`src/rtl/pipe_stage_buf_if.sv`:
```
// Handshake channel for one side of a pipe_stage_buf: payload, halt sideband, valid/ready.
// The master drives valid/data/halt; the slave drives ready.
interface pipe_stage_buf_if #(
    parameter int unsigned DATA_W = 32
);
    logic              valid;
    logic              ready;
    logic [DATA_W-1:0] data;
    logic              halt;

    modport master (
        output valid,
        output data,
        output halt,
        input  ready
    );

    modport slave (
        input  valid,
        input  data,
        input  halt,
        output ready
    );
endinterface

```
`src/rtl/pipe_stage_buf.sv`:
```
// Elastic DEPTH-entry pipeline stage with flush and sticky halt.
// Optional PIPE_STAGE_STATS_EN adds saturating stall/bubble cycle counters.
module pipe_stage_buf #(
    parameter int unsigned  DATA_W = 32,
    parameter int unsigned  DEPTH  = 2,
    localparam int unsigned CNT_W  = $clog2(DEPTH + 1)
) (
    input  logic             CLK,
    input  logic             nRST,
    input  logic             flush,
    pipe_stage_buf_if.slave  up,
    pipe_stage_buf_if.master dn,
    output logic             halted,
    output logic [CNT_W-1:0] count
`ifdef PIPE_STAGE_STATS_EN
    ,
    output logic [31:0]      stall_cycles,
    output logic [31:0]      bubble_cycles
`endif
);
    localparam int unsigned PTR_W = (DEPTH > 1) ? $clog2(DEPTH) : 1;

    logic [DATA_W:0]    r_mem [DEPTH];
    logic [PTR_W-1:0]   r_wr_ptr;
    logic [PTR_W-1:0]   r_rd_ptr;
    logic [CNT_W-1:0]   r_count;
    logic               r_halted;

    logic [PTR_W-1:0]   w_wr_ptr_nxt;
    logic [PTR_W-1:0]   w_rd_ptr_nxt;
    logic [CNT_W-1:0]   w_count_nxt;
    logic               w_halted_nxt;
    logic               w_in_ready;
    logic               w_out_valid;
    logic               w_accept;
    logic               w_retire;
    logic [DATA_W:0]    w_head;

    // Ready is derived from registered state only, so there is no in-to-out combinational path.
    assign w_in_ready  = (r_count != CNT_W'(DEPTH)) && !r_halted;
    assign w_out_valid = (r_count != '0);
    assign w_accept    = up.valid && w_in_ready;
    assign w_retire    = w_out_valid && dn.ready;
    assign w_head      = r_mem[r_rd_ptr];

    assign up.ready = w_in_ready;
    assign dn.valid = w_out_valid;
    assign dn.data  = w_out_valid ? w_head[DATA_W-1:0] : '0;
    assign dn.halt  = w_out_valid ? w_head[DATA_W] : 1'b0;
    assign halted   = r_halted;
    assign count    = r_count;

    always_comb begin
        w_wr_ptr_nxt = r_wr_ptr;
        w_rd_ptr_nxt = r_rd_ptr;
        w_count_nxt  = r_count;
        // A retire during flush was seen by the consumer, so its halt bit still counts.
        w_halted_nxt = r_halted | (w_retire & w_head[DATA_W]);
        if (flush) begin
            w_wr_ptr_nxt = '0;
            w_rd_ptr_nxt = '0;
            w_count_nxt  = '0;
        end else begin
            if (w_accept) begin
                w_wr_ptr_nxt = (r_wr_ptr == PTR_W'(DEPTH - 1)) ? '0 : r_wr_ptr + 1'b1;
            end
            if (w_retire) begin
                w_rd_ptr_nxt = (r_rd_ptr == PTR_W'(DEPTH - 1)) ? '0 : r_rd_ptr + 1'b1;
            end
            if (w_accept && !w_retire) begin
                w_count_nxt = r_count + 1'b1;
            end else if (!w_accept && w_retire) begin
                w_count_nxt = r_count - 1'b1;
            end
        end
    end

    always_ff @(posedge CLK) begin
        if (!nRST) begin
            r_wr_ptr <= '0;
            r_rd_ptr <= '0;
            r_count  <= '0;
            r_halted <= 1'b0;
        end else begin
            r_wr_ptr <= w_wr_ptr_nxt;
            r_rd_ptr <= w_rd_ptr_nxt;
            r_count  <= w_count_nxt;
            r_halted <= w_halted_nxt;
        end
    end

    // Storage needs no reset: outputs are gated by out_valid.
    always_ff @(posedge CLK) begin
        if (nRST && w_accept && !flush) begin
            r_mem[r_wr_ptr] <= {up.halt, up.data};
        end
    end

`ifdef PIPE_STAGE_STATS_EN
    logic [31:0] r_stall_cycles;
    logic [31:0] r_bubble_cycles;

    always_ff @(posedge CLK) begin
        if (!nRST) begin
            r_stall_cycles  <= '0;
            r_bubble_cycles <= '0;
        end else begin
            if (up.valid && !w_in_ready && (r_stall_cycles != '1)) begin
                r_stall_cycles <= r_stall_cycles + 1'b1;
            end
            if (!w_out_valid && !r_halted && (r_bubble_cycles != '1)) begin
                r_bubble_cycles <= r_bubble_cycles + 1'b1;
            end
        end
    end

    assign stall_cycles  = r_stall_cycles;
    assign bubble_cycles = r_bubble_cycles;
`endif
endmodule

```
`src/flat_wrapper.sv`:
```
// flat-port wrapper written by rule: the top's interface ports become plain ports
module pipe_stage_buf_flat 
#(
    parameter int unsigned  DATA_W = 32,
    parameter int unsigned  DEPTH  = 2,
    localparam int unsigned CNT_W  = $clog2(DEPTH + 1)
)
  (CLK, nRST, flush, halted, count, up_valid, up_data, up_halt, up_ready, dn_valid, dn_data, dn_halt, dn_ready);
  pipe_stage_buf_if #(.DATA_W(DATA_W)) up_i ();
  pipe_stage_buf_if #(.DATA_W(DATA_W)) dn_i ();
  input  logic CLK;
  input  logic nRST;
  input  logic flush;
  output logic halted;
  output logic [CNT_W-1:0] count;
  input wire logic [$bits(up_i.valid)-1:0] up_valid;
  input wire logic [$bits(up_i.data)-1:0] up_data;
  input wire logic [$bits(up_i.halt)-1:0] up_halt;
  output wire logic [$bits(up_i.ready)-1:0] up_ready;
  output wire logic [$bits(dn_i.valid)-1:0] dn_valid;
  output wire logic [$bits(dn_i.data)-1:0] dn_data;
  output wire logic [$bits(dn_i.halt)-1:0] dn_halt;
  input wire logic [$bits(dn_i.ready)-1:0] dn_ready;
  assign up_i.valid = up_valid;
  assign up_i.data = up_data;
  assign up_i.halt = up_halt;
  assign up_ready = up_i.ready;
  assign dn_valid = dn_i.valid;
  assign dn_data = dn_i.data;
  assign dn_halt = dn_i.halt;
  assign dn_i.ready = dn_ready;
  pipe_stage_buf #(.DATA_W(DATA_W), .DEPTH(DEPTH)) u_core (.CLK(CLK), .nRST(nRST), .flush(flush), .up(up_i), .dn(dn_i), .halted(halted), .count(count));
endmodule
```
`config.mk`:
```
export PLATFORM = ihp-sg13g2
export DESIGN_NAME = pipe_stage_buf_flat
export DESIGN_NICKNAME = d
export VERILOG_FILES = /design/src/rtl/pipe_stage_buf_if.sv /design/src/rtl/pipe_stage_buf.sv /design/src/flat_wrapper.sv
export SDC_FILE = /design/constraint.sdc
export NUM_CORES = 1
export LEC_CHECK = 0
export BUFFER_PORTS_ARGS = -buffer_cell sg13g2_buf_4
export CORE_ASPECT_RATIO = 1.1
export CORE_MARGIN = 30
export CORE_UTILIZATION = 45
export CTS_CLUSTER_SIZE = 4
export DETAILED_ROUTE_END_ITERATION = 8
export GPL_TIMING_DRIVEN = 0
export PLACE_DENSITY_LB_ADDON = 0.25
export SYNTH_ARGS = -nofsm -noshare
export SYNTH_HDL_FRONTEND = slang
export SYNTH_SLANG_ARGS = --single-unit
```
`constraint.sdc`:
```
create_clock -name CLK -period 2.32 [get_ports CLK]
set_clock_uncertainty 0.2 [all_clocks]
set_input_delay 0.232 -clock CLK [delete_from_list [all_inputs] [get_ports CLK]]
set_output_delay 0.232 -clock CLK [all_outputs]
set_load 0.05 [all_outputs]
```
Yosys cells after proc, flatten, opt, wreduce, memory -nomap -nowiden
Memories as Yosys holds them, arrays and structs flattened. A register that Yosys moved wholly into a read port is not among the register bits.
Cells that the tools add are included.
Storage, ports and cells
  RAM bits: 66
  flip-flop bits (word level): 5
  memories: 1
Operators by class
  muxes and demuxes: 10
  $add $sub $neg: 4
  equal/unequal tests: 1
  reduce and logical (&&, ||, !) cells: 14
  bitwise logic cells: 3
Memories
  u_core.r_mem: words 2, bits a word 33, read ports 1, clocked after Yosys merged registers in 1, wr ports 1, line pipe_stage_buf.sv:23  | logic [DATA_W:0] r_mem [DEPTH];
Operators with widths (count)
  $mux W32: 1
  $logic_and A1 B1 Y1: 7
  $mux W1: 7
  $logic_not A1 Y1: 4
  $mux W2: 2
  $reduce_bool A2 Y1: 2
  $add A1 B1 Y1 const B: 2
  $add A2 B1 Y2 const B: 1
  $ne A2 B2 Y1 const B: 1
  $reduce_or A2 Y1: 1
  $sub A2 B1 Y2 const B: 1
  $and A1 B1 Y1: 1
  $not A1 Y1: 1
  $or A1 B1 Y1: 1

Longest topological paths before layout
Gate-level depths: netlist (run 1).
  word-level depth: 7
  gate-level depth with buffers: 6
  depth with buffers taken out: 5

Worst setup path before layout (run 1)
No wires, ideal clock.
  path kind: register to output
  from: register u_core.r_count[0] (netlist: u_core.count[0])
  to: output port dn_data[0]
  setup slack: 0.854 ns
  buffers on the path: 1
  cell stages (with the launch flop): 4
  data required time: 1.888 ns
  data arrival time: 1.034 ns
  cell sequence: dfrbpq_1 nor2_1 buf_1 a21oi_1
Between the ends
  longest elaborated chain between the ends: 2
Ends and longest elaborated chain
  from (decl): line pipe_stage_buf.sv:26  | logic [CNT_W-1:0] r_count;
  from (signal assigned): line pipe_stage_buf.sv:87  | r_count <= w_count_nxt;
  $reduce_bool A2 Y1: line pipe_stage_buf.sv:41  | assign w_out_valid = (r_count != '0);
  $mux W32: line pipe_stage_buf.sv:48  | assign dn.data = w_out_valid ? w_head[DATA_W-1:0] : '0;
  to (decl): line flat_wrapper.sv:21  | output wire logic [$bits(dn_i.data)-1:0] dn_data;
No other way between the ends.

Worst setup path in the final report (run 1)
  from: register u_core.r_count[0] (netlist: u_core.count[0])
  to: output port dn_data[13]
The elaborated chain is that of the path after synthesis.

==> flow_summary.toml, run 1 <==
[outcome]
status = "complete, but fails checks"
failed_checks = "max-fanout violations"

[floorplanning]
die_x_um = 172
fp.dieArea_um2 = 31400
core_area_um2 = 13500
tapCellCount = 0
die_h_um = 183
ios = 76
initial_core_util_pct = 45.8
fp-row-count = 32

[cells_and_area]
fin_util_pct = 66.5
nNetsFinal = 543
seqCellArea_um2 = 3530
layout-drive-gt1-share_pct = 21.1
syn_to_final_growth_pct = 45.3
diodes = 0
multi_input_area_um2 = 2320
fill_cells = 633

[pwr]
leakage_nw = 359
powerDensity_nw_per_um2 = 380
power.total_mw = 3.40
vdd_drop_max_uv = 3730

[setup_path]
critPathLaunchType = "flip-flop"
crit_type = "flip-flop to primary output"
crit_fanout = 8
endpoint_kind = "primary output"
r2r_start = "u_core.count[0]"
crit_path_start = "u_core.count[0]"
rr_endpoint = "u_core.halted"
ff2ff_path_depth = 5
rrSetupSlack_ns = 0.75
required_ns = 1.89
arrival_ns = 1.55

[global_routing]
grt_use_total_pct = 5.75
grt_pass1_wl_um = 19800
grt_pass1_vias = 2821
antenna_found_initial = 0
overflow = 0
grt_max_degree = 17

[worst_hold_path]
min_from = "u_core.r_mem[1][25]"
hold_end = "u_core.r_mem[1][25]"
worstHoldPathCells = 1
worstHoldPathType = "flip-flop to flip-flop"

[clock_tree]
clk_pin_slew_worst_paths_ns = 0.03
root_buffer = "buf_4"
post_cts.repair.setup_buffers = 0
cts_tree = "done"
cts_made_buffers = 17
h-tree-depth = 4
cts_max_path_buffers = 2
clk_latency_ns = 0.33
cts_num_sinks = 72

[synth]
ys_ff_latch = 72
postSynthCellCount = 285
ys_warn_count = 1
syn_avg_cell_area_um2 = 21.7
syn_area_um2 = 6170
ys_types = 23
synth_sequential_area_ratio_pct = 57.2

[sta]
drv_fanout = 1
finalHoldViolations = 0
slew_headroom_pct = 83.1
worstMarginPinSlew_ns = 0.424
fin_crit_ns = 1.98
rsz0062_at_grt = "no"
fin_tns_setup_ns = 0
setup_viol = 0
fmax_mhz = 506
maxSlewViolCount = 0
post-route-period-util_pct = 85.2
fin_hold_ws_ns = 0.117

[job]
maxCapViolCount = 0

[drt]
drc = 0
viasPerCell = 4.92
antenna_left = 0
drtPass1Iterations = 4
vias = 2514
routedWlPerCell_um = 25.0
drt-initial-drc-count = 112
wl_um = 12800

[placement]
dp_hpwl_um = 9950
gp_congestion = 0.525
numPortBuffers = 75
## layout make-up
type                            instances  area share, %
Clock inverter                          8          0.486
Tie cell                               72           5.83
Buffer                                 17           3.38
Clock buffer                           17           4.37
Inverter                                2          0.121
Sequential cell                        72           39.4
Multi-Input combinational cell        193           25.9
Timing Repair Buffer                  130           20.5
## through the flow
step / setup slack [ns] / cells / area (um2)
after CTS: 0.312 / 511 / 8960
after global placement: 0.770 / 431 / 7770
after floorplan: 0.854 / 356 / 6690
final: 0.343 / 511 / 8960
after detailed placement: 0.655 / 447 / 7890
after global routing: 0.172 / 511 / 8960
## logic make-up (layout without fill, tap and decap cells)
| kind of cell | after synthesis | after routing | share of synthesized area (%) |
|---|---|---|---|
| XOR/XNOR | 2 | 2 | 0.470 |
| AO/OA/AOI/OAI | 40 | 40 | 5.91 |
| other | 1 | 72 | 0.118 |
| AND/OR/NAND/NOR | 85 | 85 | 11.8 |
| flip-flops | 72 | 72 | 57.2 |
| buffers and inverters | 19 | 174 | 5.09 |
| multiplexers | 66 | 66 | 19.5 |
## timing repair
item,CTS,global route
hold buffers,39,0
setup endpoints to repair,0,0
gates resized for setup,0,0
hold endpoints to repair,72,0
## power breakdown
group | internal, mW | switching [mW]
logic | 0.265 | 0.189
registers | 2.00 | 0.0827
clock network | 0.530 | 0.338
## synth_stat cells, drive strengths merged
library cell / count / area [um2]
a21oi: 37 / 336
xor2: 1 / 14.5
nand2: 35 / 258
a22oi: 1 / 10.8
nor2b: 6 / 61.7
buf: 17 / 303
nor3: 2 / 25.4
xnor2: 1 / 14.5
and2: 1 / 9.07
tiehi: 1 / 7.26
nand2b: 35 / 328
inv: 2 / 10.9
mux2: 66 / 1200
o21ai: 2 / 18.1
nor2: 6 / 43.5
dfrbpq: 72 / 3530
## state kept, by name (all words and copies together), names as in the netlist, named ones only
register,count
u_core.count,2
u_core.halted,1
u_core.r_mem,66
u_core.r_rd_ptr,1
u_core.r_wr_ptr,1
## cell usage in the layout, fill, tap and decap left out
cell type      synthesis  final
nor2b_1                4      4
mux2_2                 3      3
xnor2_1                1      1
nand2b_2               2      2
buf_16                 3      3
buf_4                  0     76
o21ai_1                2      2
nor3_2                 1      1
nand2_2                1      1
a21oi_1               37     37
nor3_1                 1      1
a22oi_1                1      1
buf_1                 10     26
and2_1                 1      1
inv_1                  2     10
mux2_1                63     63
dlygate4sd3_1          0     39
tiehi                  1     72
nand2b_1              33     33
nor2_1                 6      6
dfrbpq_1              72     72
xor2_1                 1      1
nor2b_2                2      2
buf_8                  4     20
nand2_1               34     34
## per-layer routing
| layer | vias up | track usage [%] | routed length, um |
|---|---|---|---|
| Metal5 | - | 0 | 0 |
| Metal3 | 20 | 8.73 | 5310 |
| Metal1 | 1401 | - | - |
| Metal4 | 0 | 0 | 126 |
| Metal2 | 1093 | 14.9 | 7360 |
## worst max-delay path by stage
stage	to	slack, ns	cells past startpoint
finish	dn_data[13]	0.34	5
floorplan	dn_data[0]	0.85	3
detailed placement	u_core.r_mem[0][14]	0.65	8
global route	dn_data[30]	0.17	7
CTS	dn_data[13]	0.31	5
global placement	dn_data[28]	0.77	4
## worst max-delay path, cell delays in order, from the launching register on
cell and delay [ns]:
dfrbpq_1 0.22, nor2_1 0.36, buf_1 0.20, buf_1 0.21, a21oi_1 0.09, buf_4 0.13
No activity file was read; power rests on OpenSTA's default activity.
==> run 2, diff against run 1 <==
Settings changed: CORE_ASPECT_RATIO 1.1 to 0.8.
==> run 2 against run 1 <==
Net effect: the flow still finishes with violations (max-fanout violations); count of clock-buffer cells in the layout stayed put; sequential power hardly changed; die area is 0.23% higher; via count is 1.1% higher; worst setup slack worse by 0.0027 ns; final area stayed put; clock power is 0.7% higher; critical path depth is 2 higher; non-clock buffer count stayed put; sequential share of layout area stayed put; global-route usage is 0.41 points higher; critical endpoint is now dn_data[28]; largest cell class unchanged.
==> flow_summary.toml, run 2 (synthesis results as in run 1) <==
[setup_path]
crit_fanout = 8
rr_endpoint = "u_core.r_mem[0][27]"
crit_type = "flip-flop to primary output"
cp_slowest_stage_delay_ns = 0.22
critPathLaunchType = "flip-flop"
crit_top_cell = "buf_1"
cp_cell_sequence = "buf_1 -> buf_1 -> buf_1 -> buf_1 -> nand2_1 -> a21oi_1 -> buf_4"
ff2ff_path_depth = 7
endpoint_kind = "primary output"
critPathSlowestCell = "buf_1"
required_ns = 1.89
arrival_ns = 1.55
rrSetupSlack_ns = 0.73
r2r_start = "u_core.halted"

[sta]
fin_tns_setup_ns = 0
setup_slack_ns = 0.340
fmax_mhz = 505
slew_headroom_pct = 84.8
post-route-period-util_pct = 85.4
setup_viol = 0
rsz0062_at_grt = "no"
worstMarginPinSlew_ns = 0.380
maxSlewViolCount = 0
drv_fanout = 1
finalHoldViolations = 0
fin_crit_ns = 1.98

[floorplanning]
ios = 76
initial_core_util_pct = 46.3
die_x_um = 191
core_area_um2 = 13300
tapCellCount = 0
fp-row-count = 27
die_h_um = 165
fp.dieArea_um2 = 31500

[cells_and_area]
syn_to_final_growth_pct = 45.3
nNetsFinal = 543
seqCellArea_um2 = 3530
layout-drive-gt1-share_pct = 21.1
diodes = 0
largest_reg_flops = 66
fill_cells = 618
most-common-layout-cells = "buf_4, dfrbpq_1, tiehi, mux2_1, dlygate4sd3_1"
final_common_cell = "buf_4"
multi_input_area_um2 = 2320
top_register = "u_core.r_mem"

[placement]
dpl_worst_slack_ns = 0.637
gp_congestion = 0.528
dp_hpwl_um = 10200
numPortBuffers = 75

[worst_hold_path]
min_from = "u_core.r_mem[0][26]"
hold_end = "u_core.r_mem[0][26]"
worstHoldPathCells = 1
worstHoldPathType = "flip-flop to flip-flop"

[outcome]
status = "complete, but fails checks"
failed_checks = "max-fanout violations"

[job]
maxCapViolCount = 0

[drt]
drtPass1Iterations = 4
wl_metal2_um = 7730
routedWlPerCell_um = 26.6
drc = 0
metal4_length_um = 109
metal3_length_um = 5740
wl_um = 13600
viasPerCell = 4.97
drt-initial-drc-count = 84
antenna_left = 0
vias = 2542

[global_routing]
grt_pass1_vias = 2932
overflow = 0
antenna_found_initial = 0
grt_use_total_pct = 6.16
grt_pass1_wl_um = 20900
grt_max_degree = 17

[pwr]
vdd_drop_max_uv = 4980
leakage_nw = 351
powerDensity_nw_per_um2 = 381
power.total_mw = 3.42

[clock_tree]
cts_resized = 0
cts_made_buffers = 17
root_buffer = "buf_4"
cts_num_sinks = 72
clk_pin_slew_worst_paths_ns = 0.03
cts_tree = "done"
post_cts.repair.setup_buffers = 0
clk_latency_ns = 0.34
cts_max_path_buffers = 2
h-tree-depth = 4
-- run 2: worst max path at each step --
stage | slack (ns) | endpoint
4_1_cts | 0.30 | dn_data[30]
5_1_grt | 0.15 | dn_data[3]
6_report | 0.34 | dn_data[28]
2_1_floorplan | 0.85 | dn_data[0]
3_3_place_gp | 0.81 | dn_data[31]
3_5_place_dp | 0.64 | u_core.r_mem[0][27]
-- run 2: power breakdown --
part	internal (mW)	total [mW]	switching (mW)
logic	0.265	0.458	0.193
clock network	0.530	0.874	0.343
registers	2.00	2.09	0.0863
total	2.79	3.42	0.623
-- run 2: cell type report --
type	count	area share, %
Timing Repair Buffer	130	20.5
Tie cell	72	5.83
Clock inverter	8	0.486
Multi-Input combinational cell	193	25.9
Clock buffer	17	4.37
Buffer	17	3.38
Inverter	2	0.121
Sequential cell	72	39.4
-- run 2: per-stage QoR --
stage	utilization, %	area [um2]	std cells	hold WS, ns
floorplan	-	6690	356	0.0992
CTS	67.3	8960	511	0.121
global placement	58.3	7770	431	0.108
detailed placement	59.2	7890	447	0.110
global route	67.3	8960	511	0.130
finish	67.3	8960	511	0.118
-- run 2: worst max-delay path: cells and delay by family, from the launching register on --
| family | cells | cell delay, ns |
|---|---|---|
| buf+inv | 5 | 0.83 |
| flops | 1 | 0.20 |
| compound gates | 1 | 0.10 |
| simple gates | 1 | 0.09 |
-- run 2: metal layers --
layer	global-route usage (%)	vias to the layer above	part of all wire, %
Metal5	0	-	0
Metal4	0.101	0	0.80
Metal3	9.46	18	42
Metal2	15.9	1125	57
Metal1	-	1399	-
-- run 2: repair_timing --
action                                 CTS  global route
hold buffers                            39             0
endpoints found under the hold margin   72             0
setup endpoints to repair                0             0
==> run 3, diff against run 2 <==
Settings changed: ABC_AREA set to 1.
Clock period 2.32 ns to 1.6 ns, I/O delays scaled along.
==> run 3 against run 2 <==
Net effect: the run still ends with max-fanout violations unresolved; register-to-register slack lost 0.69 ns; area after synthesis grew 0.71%; die area grew 0.46%; critical path depth grew 2; synthesized cell count grew 41%; largest power group unchanged; global-route usage grew 0.58 points; non-clock buffer count grew 28; core utilization grew 5.3 points; critical path type is now flip-flop to flip-flop; total power grew 56%; via count grew 28%; final area grew 8.3%.
==> flow_summary.toml, run 3 <==
[outcome]
status = "complete, but fails checks"
failed_checks = "max-fanout violations"

[sta]
fmax_mhz = 641
setup_viol = 0
maxSlewViolCount = 0
post-route-period-util_pct = 97.5
finalHoldViolations = 0
setup_slack_ns = 0.0402
worstMarginPinSlew_ns = 0.204
fin_tns_setup_ns = 0
slew_headroom_pct = 91.9
fin_crit_ns = 1.56
drv_fanout = 1
fin_hold_ws_ns = 0.0146

[global_routing]
grt_use_total_pct = 6.74
use_metal2_pct = 17.6
overflow = 0
grt_max_degree = 17
antenna_found_initial = 0
metal4_usage_pct = 0
grt-busiest-layer = "Metal2"
grt_pass1_wl_um = 23600
grt_pass1_vias = 3379
grt.metal3_usage_pct = 10.2

[clock_tree]
root_buffer = "buf_4"
clk_latency_ns = 0.33
cts_max_path_buffers = 2
cts_tree = "done"
clk_pin_slew_worst_paths_ns = 0.03
cts_num_sinks = 72
cts_made_buffers = 17
h-tree-depth = 4

[setup_path]
crit_top_cell = "buf_1"
crit_type = "flip-flop to flip-flop"
cp_top_family = "buffers and inverters"
crit_fanout = 8
rrSetupSlack_ns = 0.04
arrival_ns = 1.55
cp_cell_sequence = "inv_1 -> nand2_1 -> nand3_1 -> nor2_2 -> buf_1 -> buf_2 -> buf_1 -> nor2_1 -> a21oi_1"
endpoint_kind = "flip-flop"
critPathSlowestCell = "dfrbpq_2"
cp_slowest_stage_delay_ns = 0.22
critPathLaunchType = "flip-flop"
required_ns = 1.59
critPathBufInv = 4

[synth]
ys_warn_count = 1
synth_top_flop_cell = "dfrbpq_1"
synth_area_leader_cell = "dfrbpq_1"
synth_xor_xnor_area_share_pct = 0.234
synthTopCellsByArea = "dfrbpq_1, a21oi_1, o21ai_1"
synth_comb_area_leader = "compound AO/OA/AOI/OAI gates"
ys_types = 19
syn_avg_cell_area_um2 = 15.5
postSynthCellCount = 401
synthTopCellsByCount = "dfrbpq_1, inv_1, a21oi_1"
yosysTopAreaCellShare_pct = 56.8
synth_sequential_area_ratio_pct = 56.8
syn_area_um2 = 6210
synth_compound_gate_area_share_pct = 20.1
synthSimpleGateAreaFrac_pct = 11.0
ys_ff_latch = 72
yosys.cell_count.top_type = "dfrbpq_1"
synthMuxAreaShare_pct = 0

[floorplanning]
core_area_um2 = 13400
ios = 76
initial_core_util_pct = 46.5
fp-row-count = 27
tapCellCount = 0
die_x_um = 191
die_h_um = 165
fp.dieArea_um2 = 31600

[cells_and_area]
syn_to_final_growth_pct = 56.2
diodes = 0
most-common-layout-cells = "inv_1, tiehi, dfrbpq_1, o21ai_1, buf_4"
fill_cells = 610
largest_reg_flops = 66
final_area_um2 = 9710
final_common_cell = "inv_1"
fin_util_pct = 72.6
stdcell_count = 647
nNetsFinal = 679
top_register = "u_core.r_mem"
layout-drive-gt1-share_pct = 26.0
multi_input_area_um2 = 2080
seqCellArea_um2 = 3530

[worst_hold_path]
worstHoldPathType = "input pin to flip-flop"

[drt]
routedWlPerCell_um = 24.1
drt-initial-drc-count = 178
viasPerCell = 5.01
vias = 3244
antenna_left = 0
drc = 0
drtPass1Iterations = 4
wl_um = 15600

[placement]
dp_hpwl_um = 11400
dp_cells = 571
gp_congestion = 0.511
placed_area_um2 = 8040
dpl_worst_slack_ns = -0.122
numPortBuffers = 75

[pwr]
powerDensity_nw_per_um2 = 549
vdd_drop_max_uv = 11900
leakage_nw = 318
power.total_mw = 5.33

[job]
maxCapViolCount = 0
[run 3: kinds of logic after synthesis]
kind of cell	Yosys count
AO/OA/AOI/OAI	138
buffers and inverters	100
AND/OR/NAND/NOR	89
flip-flops	72
XOR/XNOR	1
other	1
[run 3: power by group]
group	switching [mW]	total, mW	internal [mW]
combinational	0.486	0.903	0.417
clock	0.489	1.26	0.767
sequential	0.155	3.17	3.02
[run 3: layer usage]
| metal | wire [um] | up-vias |
|---|---|---|
| Metal4 | 354 | 2 |
| Metal1 | - | 1746 |
| Metal3 | 6560 | 56 |
| Metal2 | 8640 | 1440 |
| Metal5 | 26 | - |
[run 3: tightest hold or removal path: stages]
cell,delay (ns)
buf_4,0.06
nand3_1,0.07
nand2_2,0.09
nand3_1,0.07
a21oi_1,0.06
[run 3: final timing paths]
kind | startpoint | endpoint | depth (start not counted)
max reg2reg | u_core.count[0] | u_core.r_mem[1][11] | 9
min | up_valid | u_core.count[1] | 5
max | u_core.count[0] | u_core.r_mem[1][11] | 9
min reg2reg | u_core.r_mem[0][15] | u_core.r_mem[0][15] | 2
[run 3: what timing repair did]
action | in CTS | in global routing
hold buffers | 40 | 0
setup buffers | 2 | 10
setup endpoints to repair | 71 | 67
gates resized for setup | 68 | 20
hold endpoints to repair | 72 | 0
gates cloned | 0 | 0
pin swaps | 0 | 5
[run 3: final cells by class]
cell class	count	share of cell area [%]
Timing Repair Buffer	151	24.2
Inverter	75	4.37
Buffer	24	3.70
Multi-Input combinational cell	228	21.5
Tie cell	72	5.38
Clock inverter	8	0.449
Clock buffer	17	4.04
Sequential cell	72	36.4
